File: src/rtl/decode_operand_stage.sv
// Decode / operand-fetch stage: reads two operands from the register bank and registers
// the decoded instruction for execute. A per-register pending scoreboard stalls RAW/WAW hazards.
module decode_operand_stage #(
  parameter int         STALL_CNT_W = 16,
  parameter logic [5:0] WB_OPC_MAX  = 6'h10
) (
  input  logic                   clk,
  input  logic                   rst,
  input  logic                   in_valid,
  output logic                   in_ready,
  input  logic [31:0]            in_instr,
  output logic [3:0]             read_reg1,
  output logic [3:0]             read_reg2,
  input  logic [31:0]            data_out1,
  input  logic [31:0]            data_out2,
  output logic                   out_valid,
  input  logic                   out_ready,
  output logic [5:0]             out_opcode,
  output logic [3:0]             out_rd,
  output logic [31:0]            out_a,
  output logic [31:0]            out_b,
  output logic [31:0]            out_imm,
  output logic                   out_writes_rd,
  input  logic                   wb_valid,
  input  logic [3:0]             wb_reg,
  input  logic                   flush,
  output logic [STALL_CNT_W-1:0] stall_count
);

  function automatic logic writes_rd_f(input logic [5:0] opc, input logic [3:0] rd);
    return (opc <= WB_OPC_MAX) && (rd != 4'd0);
  endfunction

  function automatic logic signed [31:0] sext_imm(input logic [13:0] imm);
    return {{18{imm[13]}}, imm};
  endfunction

  function automatic logic [STALL_CNT_W-1:0] sat_inc(input logic [STALL_CNT_W-1:0] cnt);
    return (&cnt) ? cnt : cnt + {{(STALL_CNT_W-1){1'b0}}, 1'b1};
  endfunction

  logic [5:0]              opc_in;
  logic [3:0]              rd_in;
  logic [3:0]              rs_in;
  logic [3:0]              rt_in;
  logic                    wr_in;
  logic                    hazard;
  logic                    accept;
  logic [15:0]             pending;
  logic [15:0]             pending_nxt;
  logic [STALL_CNT_W-1:0]  stall_cnt;

  logic                    vld_p0;
  logic [5:0]              opc_p0;
  logic [3:0]              rd_p0;
  logic signed [31:0]      a_p0;
  logic signed [31:0]      b_p0;
  logic signed [31:0]      imm_p0;
  logic                    wr_p0;

  assign opc_in    = in_instr[31:26];
  assign rd_in     = in_instr[25:22];
  assign rs_in     = in_instr[21:18];
  assign rt_in     = in_instr[17:14];
  assign wr_in     = writes_rd_f(opc_in, rd_in);
  assign read_reg1 = rs_in;
  assign read_reg2 = rt_in;

  assign hazard   = pending[rs_in] | pending[rt_in] | (wr_in & pending[rd_in]);
  assign in_ready = ~rst & ~flush & ~hazard & (~vld_p0 | out_ready);
  assign accept   = in_valid & in_ready;

  // Order matters: a set from a new accept overrides any clear on the same index.
  always_comb begin
    pending_nxt = pending;
    if (wb_valid)
      pending_nxt[wb_reg] = 1'b0;
    if (flush && vld_p0 && wr_p0)
      pending_nxt[rd_p0] = 1'b0;
    if (accept && wr_in)
      pending_nxt[rd_in] = 1'b1;
  end

  // ---- stage p0: decoded instruction and operands held for execute ----
  always_ff @(posedge clk) begin
    if (rst) begin
      vld_p0    <= 1'b0;
      pending   <= '0;
      stall_cnt <= '0;
      opc_p0    <= '0;
      rd_p0     <= '0;
      a_p0      <= '0;
      b_p0      <= '0;
      imm_p0    <= '0;
      wr_p0     <= 1'b0;
    end else begin
      pending <= pending_nxt;
      if (in_valid && hazard && !flush)
        stall_cnt <= sat_inc(stall_cnt);
      if (accept) begin
        vld_p0 <= 1'b1;
        opc_p0 <= opc_in;
        rd_p0  <= rd_in;
        a_p0   <= data_out1;
        b_p0   <= data_out2;
        imm_p0 <= sext_imm(in_instr[13:0]);
        wr_p0  <= wr_in;
      end else if (flush || out_ready) begin
        vld_p0 <= 1'b0;
      end
    end
  end

  assign out_valid     = vld_p0;
  assign out_opcode    = opc_p0;
  assign out_rd        = rd_p0;
  assign out_a         = a_p0;
  assign out_b         = b_p0;
  assign out_imm       = imm_p0;
  assign out_writes_rd = wr_p0;
  assign stall_count   = stall_cnt;

endmodule

File: config.mk
export PLATFORM = ihp-sg13g2
export DESIGN_NAME = decode_operand_stage
export DESIGN_NICKNAME = d
export VERILOG_FILES = /design/src/rtl/decode_operand_stage.sv
export SDC_FILE = /design/constraint.sdc
export NUM_CORES = 1
export LEC_CHECK = 0
export BUFFER_PORTS_ARGS = -buffer_cell sg13g2_buf_2
export CORE_UTILIZATION = 55
export DETAILED_ROUTE_END_ITERATION = 8
export PLACE_DENSITY = 0.94
export SETUP_SLACK_MARGIN = 0.3
export SLEW_MARGIN = 5
export SYNTH_ARGS = -nofsm -noshare
export SYNTH_HDL_FRONTEND = slang
export SYNTH_SLANG_ARGS = --single-unit
File: constraint.sdc
create_clock -name clk -period 4.24 [get_ports clk]
set_input_delay 0.212 -clock clk [delete_from_list [all_inputs] [get_ports clk]]
set_output_delay 0.212 -clock clk [all_outputs]
set_load 0.005 [all_outputs]
==> results of run 1 <==
## logic make-up after synthesis
| kind of cell | after synthesis | synth area share [%] |
|---|---|---|
| other | 1 | 0.06276 |
| buffers and inverters | 74 | 5.209 |
| muxes | 116 | 19.76 |
| DFF | 122 | 51.69 |
| AOI/OAI and AO/OA | 61 | 4.942 |
| and+or+nand+nor | 234 | 18.34 |
## metrics by stage
step | instance area (µm²) | util [%]
2_1_floorplan | 12440 | -
3_3_place_gp | 14360 | 71.07
3_5_place_dp | 14360 | 71.07
4_1_cts | 15900 | 78.67
5_1_grt | 15900 | 78.67
6_report | 15900 | 78.67
## power breakdown
group	switching (mW)	internal (mW)
Clock	0.454	1.12
Sequential	0.0169	1.62
Combinational	0.102	0.119
## path summary, 6_finish.rpt
kind / depth (start not counted) / slack [ns] / from / endpoint
hold reg to reg: 2 / 0.32 / stall_count[13] / stall_count[13]
setup reg to reg: 9 / 1.97 / pending[6] / out_b[0]
hold / removal: 2 / 0.05 / data_out1[0] / out_a[0]
setup / recovery: 12 / 1.92 / in_instr[23] / out_b[0]
## flip-flops by register name, indices dropped and copies added, names as in the netlist
name / cells
out_a: 32
out_valid: 1
out_imm: 14
stall_count: 16
out_b: 32
pending: 16
out_rd: 4
out_writes_rd: 1
out_opcode: 6
## layout by cell type (no fill, tap or decap), types with 11 or more instances in the layout
cell type and count:
a21oi_1 21, nor2b_1 100, inv_1 13, dfrbpq_1 122
mux2_1 107, buf_8 33, nand2b_1 11, tiehi 122
o21ai_1 36, nor3_1 14, nand4_1 15, buf_1 41
and2_1 18, buf_2 241, nand2_1 29, buf_16 16
nor2_1 20
## layout make-up
| class | count | area share [%] |
|---|---|---|
| flip-flops and latches | 122 | 37.59 |
| clock inverters | 6 | 0.2054 |
| multi-input cells | 411 | 31.31 |
| repair buffers | 282 | 15.62 |
| tie cells | 122 | 5.569 |
| inverters | 7 | 0.2397 |
| clock buffers | 49 | 9.461 |
## worst register-to-register path: stages, from the launching register on
cell and delay (ns):
dfrbpq_1 0.22, mux2_1 0.13, mux4_1 0.18, nor2b_1 0.08, a221oi_1 0.28, nand4_1 0.49
buf_2 0.22, buf_2 0.15, buf_1 0.21, mux2_1 0.19
## per-layer routing
metal | up-vias | GRT usage [%] | part of all wire (%)
Metal1 | 2847 | - | -
Metal2 | 2545 | 32.56 | 57
Metal3 | 199 | 16.53 | 40
Metal4 | 2 | 0.09786 | 3.7
Metal5 | - | 0 | 0.0034
==> key figures, run 1 <==
STA
  – Hold_ws: 0.04576 ns
  – RSZ-0062 raised after global routing: no
  – Pins over their fanout limit: 1
  – Slew at the pin closest to its max-slew limit: 0.4668 ns
  – Relative slew margins: 81.38%
  – Post-Route Skew: between 0.005 and 0.006 ns
  – Pins over their slew limit: 0
  – Setup TNS Final: 0 ns
  – Period utilisation layout: 54.73%
  – Tmin final: 2.321 ns
  – Fmax: 430.9 MHz
  – Setup-failing EPs final: 0
  – PnR worst setup slack: around 1.9 ns
  – Hold Vio Cnt, Final: 0

Placed design
  – Gpl congestion: approximately 0.59
  – Hpwl dp: 22610 µm
  – Port Buf Inserts: between 200 and 250
  – Dpl cells: 944
  – Minimum setup slack after placement: 1.649 ns

Global routing
  – Vias in the first global route: 5725
  – Total global routing overflow: 0
  – Largest net degree at the start of global routing: 17
  – Initial antenna violation count: 0
  – All-Layer GR Usage: 11.86%
  – Global-route wire length before repair: 42540 µm

Power and ir drop
  – Total Power: around 3.4 mW
  – Leak pwr: 409.1 nW
  – Power Density: 215.6 mW/mm²
  – Peak VDD IR: 5240 µV

Final layout
  – Post-route insts no fill: 999
  – Synth-to-Final Area Change: 37.49%
  – Register area: about 0.006 mm²
  – N_diodes: 0
  – Share of layout cells above drive strength 1: between 20 and 30%
  – Fin nets: 1101
  – FILL cells: 748
  – Multi-input logic area: 0.004977 mm²

Drt
  – Pre-antenna DRT Iters: 4
  – WL Metal4: 1067 µm
  – Residual DRC count: 0
  – Drt initial violations: 301
  – Antenna Nets Post-Route: 0
  – Routed wl Metal3: 11530 µm
  – Per-cell routed wire length: 29.11 µm
  – Routed wire length: 29080 µm
  – Total number of vias: 5593
  – Vias per cell: 5.599
  – Metal2 wire length: 16480 µm

Setup path
  – CP Capture Type: flip-flop
  – Critical Path Max Stage Delay: a little under 0.5 ns
  – Worst path arrival time: 2.55 ns
  – Buffers & Inverters on Critical Path: 6
  – CP Class: input port to flip-flop
  – CP max-delay cell: nand4_1
  – Critical Path Source Type: input port
  – CP required: 4.47 ns
  – CP top delay family: buffers and inverters
  – Worst path cell trace: buf_2, buf_1, buf_1, mux2_1, nor3_1, nor3_1, a221oi_1, nand4_1, buf_2, buf_2, buf_1, mux2_1
  – Crit path max fanout: 8

Logic synthesis
  – Syn Area/Cell: ~19 µm²
  – Count of cell types in the netlist: 28
  – Main area contributors after synthesis: dfrbpq_1 (52%), mux2_1 (17%), nor2b_1 (7.8%)
  – Post-Syn Instances: 608
  – Commonest cells in the netlist: dfrbpq_1 (122), mux2_1 (107), nor2b_1 (100)
  – Main synth FF type: dfrbpq_1
  – Synth warn: 1
  – Most frequent cell after synthesis: dfrbpq_1
  – Synth area leader: dfrbpq_1
  – Synth Register Bits: about 120
  – Post-synthesis sequential area ratio: between 50% and 60%
  – Mapped Area: 0.01156 mm²
  – Synth top area share: 51.69%

Die
  – IO Pins: 239
  – Die area: 0.03240 mm²
  – Core box area: 0.02021 mm²
  – # rows: 37
  – Die X: 180.0 µm
  – TAP cells: 0
  – Initial Utilization: 57.22%
  – Die Ht: between 150 and 200 µm

Clocking
  – CTS tree: done
  – Reg clk slew, reported paths: 0.02 ns
  – Setup bufs post-CTS: 0
  – Post-CTS resize count: 0
  – Clock Latency Late Sink: 0.36 ns
  – H-tree lvl count: 5
  – Clock sinks: around 120
  – TritonCTS Buffers: 49
  – Root Buffer: buf_8
  – Clock Path Buffers: 3
  – Cts hold-fix bufs: 0

Worst hold path
  – Hold Crit Class: input port to flip-flop

Flow run
  – Max capacitance violation total: 0

Run status
  – Outcome: finished, violations left
  – Violated checks: max-fanout violations
Power figures use the tool's default switching activity.
==> run 2: changes to the inputs <==
- ABC_AREA: not set -> 1
- CORE_UTILIZATION: 55 -> 47
- PLACE_DENSITY: 0.94 -> 0.85
- clock period: 4.24 -> 1.9 ns (I/O delays scaled with it)
==> run 2 against run 1 <==
The flow still finishes with violations (max-fanout violations). Clock skew increased by 0.0022 ns. Area after synthesis rose by 1.6%. Via count up 41%. Die area grew 15%. Flip-flop and latch count did not move. Final cell count is 34% higher. Combinational power rose to 2.9 times the previous value. Synthesized cell count is 35% higher. Critical path depth is 1 higher. Critical path type is now flip-flop to output pin.
==> key figures, run 2 <==
Run status
  – Violated checks: max-fanout violations
  – Outcome: finished, violations left

Drt
  – Antenna Nets Post-Route: 0 (unchanged)
  – Vias per cell: 5.897 (+5.3%)
  – Drt initial violations: 678 (+130%)
  – Residual DRC count: 0 (unchanged)
  – Per-cell routed wire length: 29.97 µm (+3.0%)
  – Routed wire length: 40110 µm (+38%)
  – Total number of vias: 7890 (+41%)
  – Pre-antenna DRT Iters: 5 (+1)

Clocking
  – Reg clk slew, reported paths: 0.03 ns (about the same)
  – Clock Path Buffers: 3 (unchanged)
  – Clock Latency Late Sink: 0.37 ns (about the same)
  – Root Buffer: buf_8
  – H-tree lvl count: 5 (unchanged)
  – TritonCTS Buffers: 49 (unchanged)
  – Clock sinks: 122 (unchanged)
  – CTS tree: done

Die
  – Die X: 193.1 µm (+7.3%)
  – Initial Utilization: 48.13% (-9.1 points)
  – TAP cells: 0 (unchanged)
  – Core box area: 0.02440 mm² (+21%)
  – Die area: 0.03727 mm² (+15%)
  – # rows: 41 (+11%)
  – Die Ht: 193.1 µm (+7.3%)
  – IO Pins: 239 (unchanged)

Setup path
  – Worst path arrival time: 1.53 ns (-1.02 ns)
  – Buffers & Inverters on Critical Path: 6 (unchanged)
  – Critical R2R Capture: out_imm[12]
  – CP max-delay cell: dfrbpq_2
  – RR Startpoint: pending[5]
  – CP Capture Type: output pin
  – Critical Path Source Type: flip-flop
  – Reg2reg setup slack: 0.32 ns (-1.65 ns)
  – CP required: 1.80 ns (-2.67 ns)
  – Critical Path Max Stage Delay: 0.21 ns (-0.28 ns)
  – Worst path cell trace: nand2b_1, nand2_1, nand3_1, nand3_1, nand2_1, nor2_2, nand3_1, buf_1, buf_1, buf_1, buf_1, inv_2, buf_8
  – Most frequent CP cell: buf_1
  – CP top delay family: simple AND/OR/NAND/NOR gates
  – Worst r2r path cells: 13 (+4)
  – Crit path max fanout: 4 (-4)
  – CP Class: flip-flop to output pin

Power and ir drop
  – Internal power: 6.401 mW (+120%)
  – P_sw: 1.396 mW (+140%)
  – Sequential share of power: 46.5% (-1.1 points)
  – Peak VDD IR: 11130 µV (+110%)
  – Leak pwr: 549.4 nW (+34%)
  – Power Density: 424.5 mW/mm² (+97%)
  – Clock power frac: 45.2% (-0.7 points)
  – Sw Ratio: 17.90% (+1.2 points)
  – Comb power frac: 8.3% (+1.8 points)

Final layout
  – Synth-to-Final Area Change: 56.44%
  – N_diodes: 0 (unchanged)
  – Most frequent cells in the layout: buf_2 (249), nor2_1 (201), tiehi (122)
  – Share of layout cells above drive strength 1: 31.61% (+2.5 points)
  – Commonest non-fill, non-tap cell in the layout: buf_2
  – Design area: 0.01837 mm² (+16%)
  – FILL cells: 983 (+31%)
  – Fin nets: 1440 (+31%)

STA
  – Pins over their fanout limit: 1 (unchanged)
  – Slew at the pin closest to its max-slew limit: 0.3214 ns (-0.1454 ns)
  – Hold Vio Cnt, Final: 0 (unchanged)
  – Fmax: slightly above 600 MHz
  – Setup TNS Final: 0 ns (unchanged)
  – Setup-failing EPs final: 0 (unchanged)
  – Period utilisation layout: 85.73%
  – Post-Route Skew: 0.007817 ns (+0.002225 ns)
  – Relative slew margins: 87.18% (+5.8 points)
  – Pins over their slew limit: 0 (unchanged)
  – Tmin final: 1.629 ns
  – RSZ-0062 raised after global routing: yes

Global routing
  – Largest net degree at the start of global routing: 17 (unchanged)
  – Total global routing overflow: 0 (unchanged)
  – Vias in the first global route: 7355 (+28%)
  – Global-route wire length before repair: 54240 µm (+28%)
  – Initial antenna violation count: 0 (unchanged)
  – All-Layer GR Usage: 13.01% (+1.2 points)

Worst hold path
  – Hold Crit Class: input port to flip-flop
  – Source of the worst hold timing path: flush
  – Hold EP: out_valid
  – Hold Path Depth: 4 (+2)

Logic synthesis
  – Syn Area/Cell: 14.30 µm² (-25%)
  – Main area contributors after synthesis: dfrbpq_1 (51%), nor2_1 (14%), nor3_1 (7.1%)
  – Most frequent cell after synthesis: nor2_1
  – Main synth FF type: dfrbpq_1
  – Synth warn: 1 (unchanged)
  – Commonest cells in the netlist: nor2_1 (231), dfrbpq_1 (122), nor3_1 (92)
  – Mapped Area: 0.01174 mm² (+1.6%)
  – Post-synthesis sequential area ratio: 50.90% (-0.79 points)
  – Synth area leader: dfrbpq_1
  – Count of cell types in the netlist: 29 (+3.6%)
  – Synth Register Bits: 122 (unchanged)
  – Synth top area share: 50.90% (-0.79 points)
  – Post-Syn Instances: 821 (+35%)

Flow run
  – Max capacitance violation total: 0 (unchanged)

Placed design
  – Gpl congestion: 0.6140 (+3.3%)
  – Dpl cell area: 0.01453 mm² (+1.2%)
  – Hpwl dp: 23570 µm (+4.3%)
  – Port Buf Inserts: 238 (unchanged)
[run 2: cell type report]
class                   instances  area, µm²  share of cell area, %
clock buffers                  49       1504                  8.188
clock inverters                 6      32.66                 0.1778
inverters                      53      350.2                  1.906
multi-input cells             570       4961                  27.00
flip-flops and latches        122       6006                  32.69
tie cells                     122      885.4                  4.820
repair buffers                416       4632                  25.21
[run 2: what timing repair did]
action	4_1_cts	5_1_grt
endpoints found under the hold margin	91	0
setup buffers	8	13
gates resized for setup	16	136
hold buffers	90	0
pin swaps	1	20
endpoints found under the setup margin	93	119
[run 2: layer usage]
layer   global-route usage (%)  up-vias  routed length [µm]
Metal2                   35.15     3740               21250
Metal4                   1.147        2                4054
Metal1                       -     3635                   -
Metal5                       0        -                   9
Metal3                   17.73      513               14790
[run 2: kinds of logic (layout without fill, tap and decap cells)]
kind of cell | after synthesis | in the layout | synth area share [%]
AO/OA/AOI/OAI | 46 | 46 | 3.600
XOR/XNOR | 3 | 3 | 0.3708
buffers and inverters | 128 | 524 | 9.101
flip-flops | 122 | 122 | 50.90
other | 1 | 122 | 0.06180
AND/OR/NAND/NOR | 521 | 521 | 35.97
[run 2: metrics by stage]
| stage | std cells | total power [mW] | util, % | hold slack, ns | setup WS [ns] |
|---|---|---|---|---|---|
| after global placement | 1172 | 4.049 | 59.54 | 0.2790 | 0.1617 |
| final | 1338 | 7.798 | 75.29 | 0.01299 | 0.2711 |
| after detailed placement | 1172 | 4.060 | 59.54 | 0.2801 | 0.09716 |
| after CTS | 1325 | 7.663 | 72.26 | 0.01162 | 0.2739 |
| after floorplan | 942 | 3.864 | - | 0.2126 | 0.5027 |
| after global routing | 1338 | 8.001 | 75.29 | 0.02200 | 0.1504 |
[run 2: power groups by stage]
stage          clock, mW  sequential [mW]  combinational, mW
2_1_floorplan          0             3.64              0.229
3_3_place_gp           0             3.64              0.409
3_5_place_dp           0             3.64              0.418
4_1_cts             3.50             3.62              0.543
5_1_grt             3.68             3.63              0.693
6_report            3.53             3.62              0.647
[run 2: worst max-delay path by stage]
| stage | depth (start not counted) | start | to | slack [ns] |
|---|---|---|---|---|
| 6_report | 13 | pending[5] | in_ready | 0.27 |
| 5_1_grt | 14 | pending[10] | in_ready | 0.15 |
| 2_1_floorplan | 13 | stall_count[1] | stall_count[0] | 0.50 |
| 4_1_cts | 13 | pending[14] | pending[12] | 0.27 |
| 3_3_place_gp | 14 | in_instr[16] | pending[11] | 0.16 |
| 3_5_place_dp | 14 | in_instr[16] | out_a[5] | 0.1 |
[run 2: worst reg2reg max path, stage delays in order (launching register included)]
cell and delay, ns:
dfrbpq_2 0.21, nand2b_1 0.10, nand2_1 0.04, nand3_1 0.10, nand3_1 0.07, nand2_1 0.06, nor2_2 0.08, nand3_1 0.12
nor2b_2 0.08, buf_8 0.10, buf_8 0.09, buf_2 0.13, nor2_1 0.07, nor3_1 0.16
==> run 3: changes to the inputs <==
- PLACE_DENSITY: 0.85 -> 0.78
==> run 3 against run 2 <==
The flow still finishes with violations (max-fanout violations). Critical path depth is 1 higher. Global-route usage down 1.2 points. Final cell count stayed put. Hold slack better by 0.016 ns. Worst setup slack improved by 0.055 ns. Critical path type is now input port to flip-flop. Critical endpoint is now out_b[0]. Largest cell class unchanged.
==> key figures, run 3 (synthesized netlist as in run 2, its figures left out) <==
Run status
  – Outcome: finished, violations left
  – Violated checks: max-fanout violations

Drt
  – Routed wire length: 35740 µm (-11%)
  – Antenna Nets Post-Route: 0 (unchanged)
  – Residual DRC count: 0 (unchanged)
  – Vias per cell: 5.616 (-4.8%)
  – Per-cell routed wire length: 26.71 µm (-11%)
  – Total number of vias: 7514 (-4.8%)
  – Pre-antenna DRT Iters: 4 (-1)
  – Drt initial violations: 512 (-24%)

Placed design
  – Hpwl dp: 23390 µm (-0.78%)
  – Minimum setup slack after placement: 0.04280 ns (-0.05437 ns)
  – Gpl congestion: 0.6027 (-1.8%)
  – Dpl cell area: 0.01455 mm² (+0.12%)
  – Port Buf Inserts: 238 (unchanged)

Global routing
  – Total global routing overflow: 0 (unchanged)
  – Initial antenna violation count: 0 (unchanged)
  – All-Layer GR Usage: 11.83% (-1.2 points)
  – Vias in the first global route: 7235 (-1.6%)
  – Global-route wire length before repair: 50390 µm (-7.1%)
  – Largest net degree at the start of global routing: 17 (unchanged)

Setup path
  – Crit path max fanout: 8 (+4)
  – CP Class: input port to flip-flop
  – Critical Path Source Type: input port
  – CP required: 2.12 ns (+0.32 ns)
  – Worst path arrival time: 1.80 ns (+0.27 ns)
  – CP Capture Type: flip-flop
  – Reg2reg setup slack: 0.35 ns (+0.03 ns)

Final layout
  – Register area: 0.006000 mm² (about the same)
  – Design area: 0.01818 mm² (-1.0%)
  – Share of layout cells above drive strength 1: 30.42% (-1.2 points)
  – Most frequent cells in the layout: buf_2 (250), nor2_1 (204), tiehi (122)
  – FILL cells: 1041 (+5.9%)
  – Fin nets: 1440 (unchanged)
  – Synth-to-Final Area Change: 54.81%
  – Multi-input logic area: 0.004908 mm² (-1.1%)
  – Commonest non-fill, non-tap cell in the layout: buf_2
  – N_diodes: 0 (unchanged)

STA
  – Hold Vio Cnt, Final: 0 (unchanged)
  – Tmin final: 1.574 ns (-0.05480 ns)
  – Pins over their slew limit: 0 (unchanged)
  – Setup-failing EPs final: 0 (unchanged)
  – Slew at the pin closest to its max-slew limit: 0.2913 ns (-0.03004 ns)
  – Relative slew margins: 88.38% (+1.2 points)
  – Hold_ws: 0.02934 ns (+0.01635 ns)
  – RSZ-0062 raised after global routing: yes
  – Pins over their fanout limit: 1 (unchanged)
  – Setup TNS Final: 0 ns (unchanged)
  – Period utilisation layout: 82.85% (-2.9 points)
  – PnR worst setup slack: 0.3259 ns (+0.05479 ns)
  – Fmax: 635.3 MHz (+3.5%)
  – Post-Route Skew: 0.01127 ns (+0.003453 ns)

Power and ir drop
  – Leak pwr: 548.0 nW (-0.25%)
  – Total Power: 7.755 mW (-0.55%)
  – Peak VDD IR: 15710 µV (+41%)
  – Power Density: 426.6 mW/mm² (+0.50%)

Die
  – Die X: 193.1 µm (unchanged)
  – Die area: 0.03727 mm² (unchanged)
  – Die Ht: 193.1 µm (unchanged)
  – TAP cells: 0 (unchanged)
  – Core box area: 0.02440 mm² (unchanged)
  – Initial Utilization: 48.13% (unchanged)
  – # rows: 41 (unchanged)
  – IO Pins: 239 (unchanged)

Clocking
  – Reg clk slew, reported paths: 0.02 ns (about the same)
  – Clock Path Buffers: 3 (unchanged)
  – CTS tree: done
  – Clock Latency Late Sink: 0.37 ns (about the same)
  – Clock sinks: 122 (unchanged)
  – Root Buffer: buf_8
  – H-tree lvl count: 5 (unchanged)
  – TritonCTS Buffers: 49 (unchanged)

Flow run
  – Max capacitance violation total: 0 (unchanged)

Worst hold path
  – Hold Crit Class: input port to flip-flop
-- run 3: cell types whose count changed in the layout (fill, tap and decap cells not counted), moves of 2 or more --
| cell | previous run | this run |
|---|---|---|
| nor3_1 | 73 | 80 |
| nor2_1 | 201 | 204 |
| buf_1 | 52 | 57 |
| a21oi_1 | 30 | 28 |
| buf_8 | 51 | 42 |
| dfrbpq_1 | 106 | 109 |
| dfrbpq_2 | 16 | 13 |
| buf_4 | 7 | 10 |
| nor3_2 | 20 | 13 |
| a21oi_2 | 0 | 2 |
| nor2_2 | 32 | 29 |
-- run 3: final timing paths --
check / endpoint / start / depth (start not counted)
worst max register to register: out_b[6] / pending[4] / 15
worst min register to register: stall_count[15] / stall_count[15] / 2
worst min-delay path: out_valid / flush / 4
worst max-delay path: out_b[0] / in_instr[29] / 14
-- run 3: per-layer routing --
| metal | up-vias | wire (µm) | track usage, % |
|---|---|---|---|
| Metal1 | 3634 | - | - |
| Metal2 | 3496 | 19610 | 30.99 |
| Metal3 | 382 | 13770 | 17.00 |
| Metal4 | 2 | 2358 | 0.8725 |
| Metal5 | - | 7 | 0 |
-- run 3: layout make-up --
| cell class | instances | share of cell area (%) |
|---|---|---|
| multi-input cells | 570 | 27.00 |
| flip-flops and latches | 122 | 33.01 |
| clock buffers | 49 | 8.274 |
| clock inverters | 6 | 0.1797 |
| repair buffers | 416 | 24.80 |
| tie cells | 122 | 4.871 |
| inverters | 53 | 1.866 |
-- run 3: repair_timing --
item                                    4_1_cts  5_1_grt
hold buffers                                 90        0
resized for setup                            11      110
endpoints found under the setup margin       65      113
endpoints found under the hold margin        90        0
pin swaps                                     1       26
setup buffers                                 4       15
-- run 3: critical path, stage by stage --
cell           delay (ns)
dlygate4sd3_1        0.37
buf_2                0.09
nor3_2               0.08
nand2b_1             0.10
a221oi_1             0.27
nand2_2              0.10
nand3_1              0.08
nor2b_2              0.06
buf_2                0.09
inv_4                0.04
buf_4                0.13
buf_2                0.12
nor2_1               0.05
nor3_1               0.12
-- run 3: power by group --
group | internal, mW | total [mW] | switching, mW
clock network | 2.50 | 3.52 | 1.02
registers | 3.59 | 3.62 | 0.0361
logic | 0.306 | 0.611 | 0.305
-- run 3: stage by stage --
stage	instances	utilization, %
after floorplan	942	-
after global placement	1173	59.59
after detailed placement	1174	59.61
after CTS	1323	72.23
after global routing	1338	74.50
final	1338	74.50
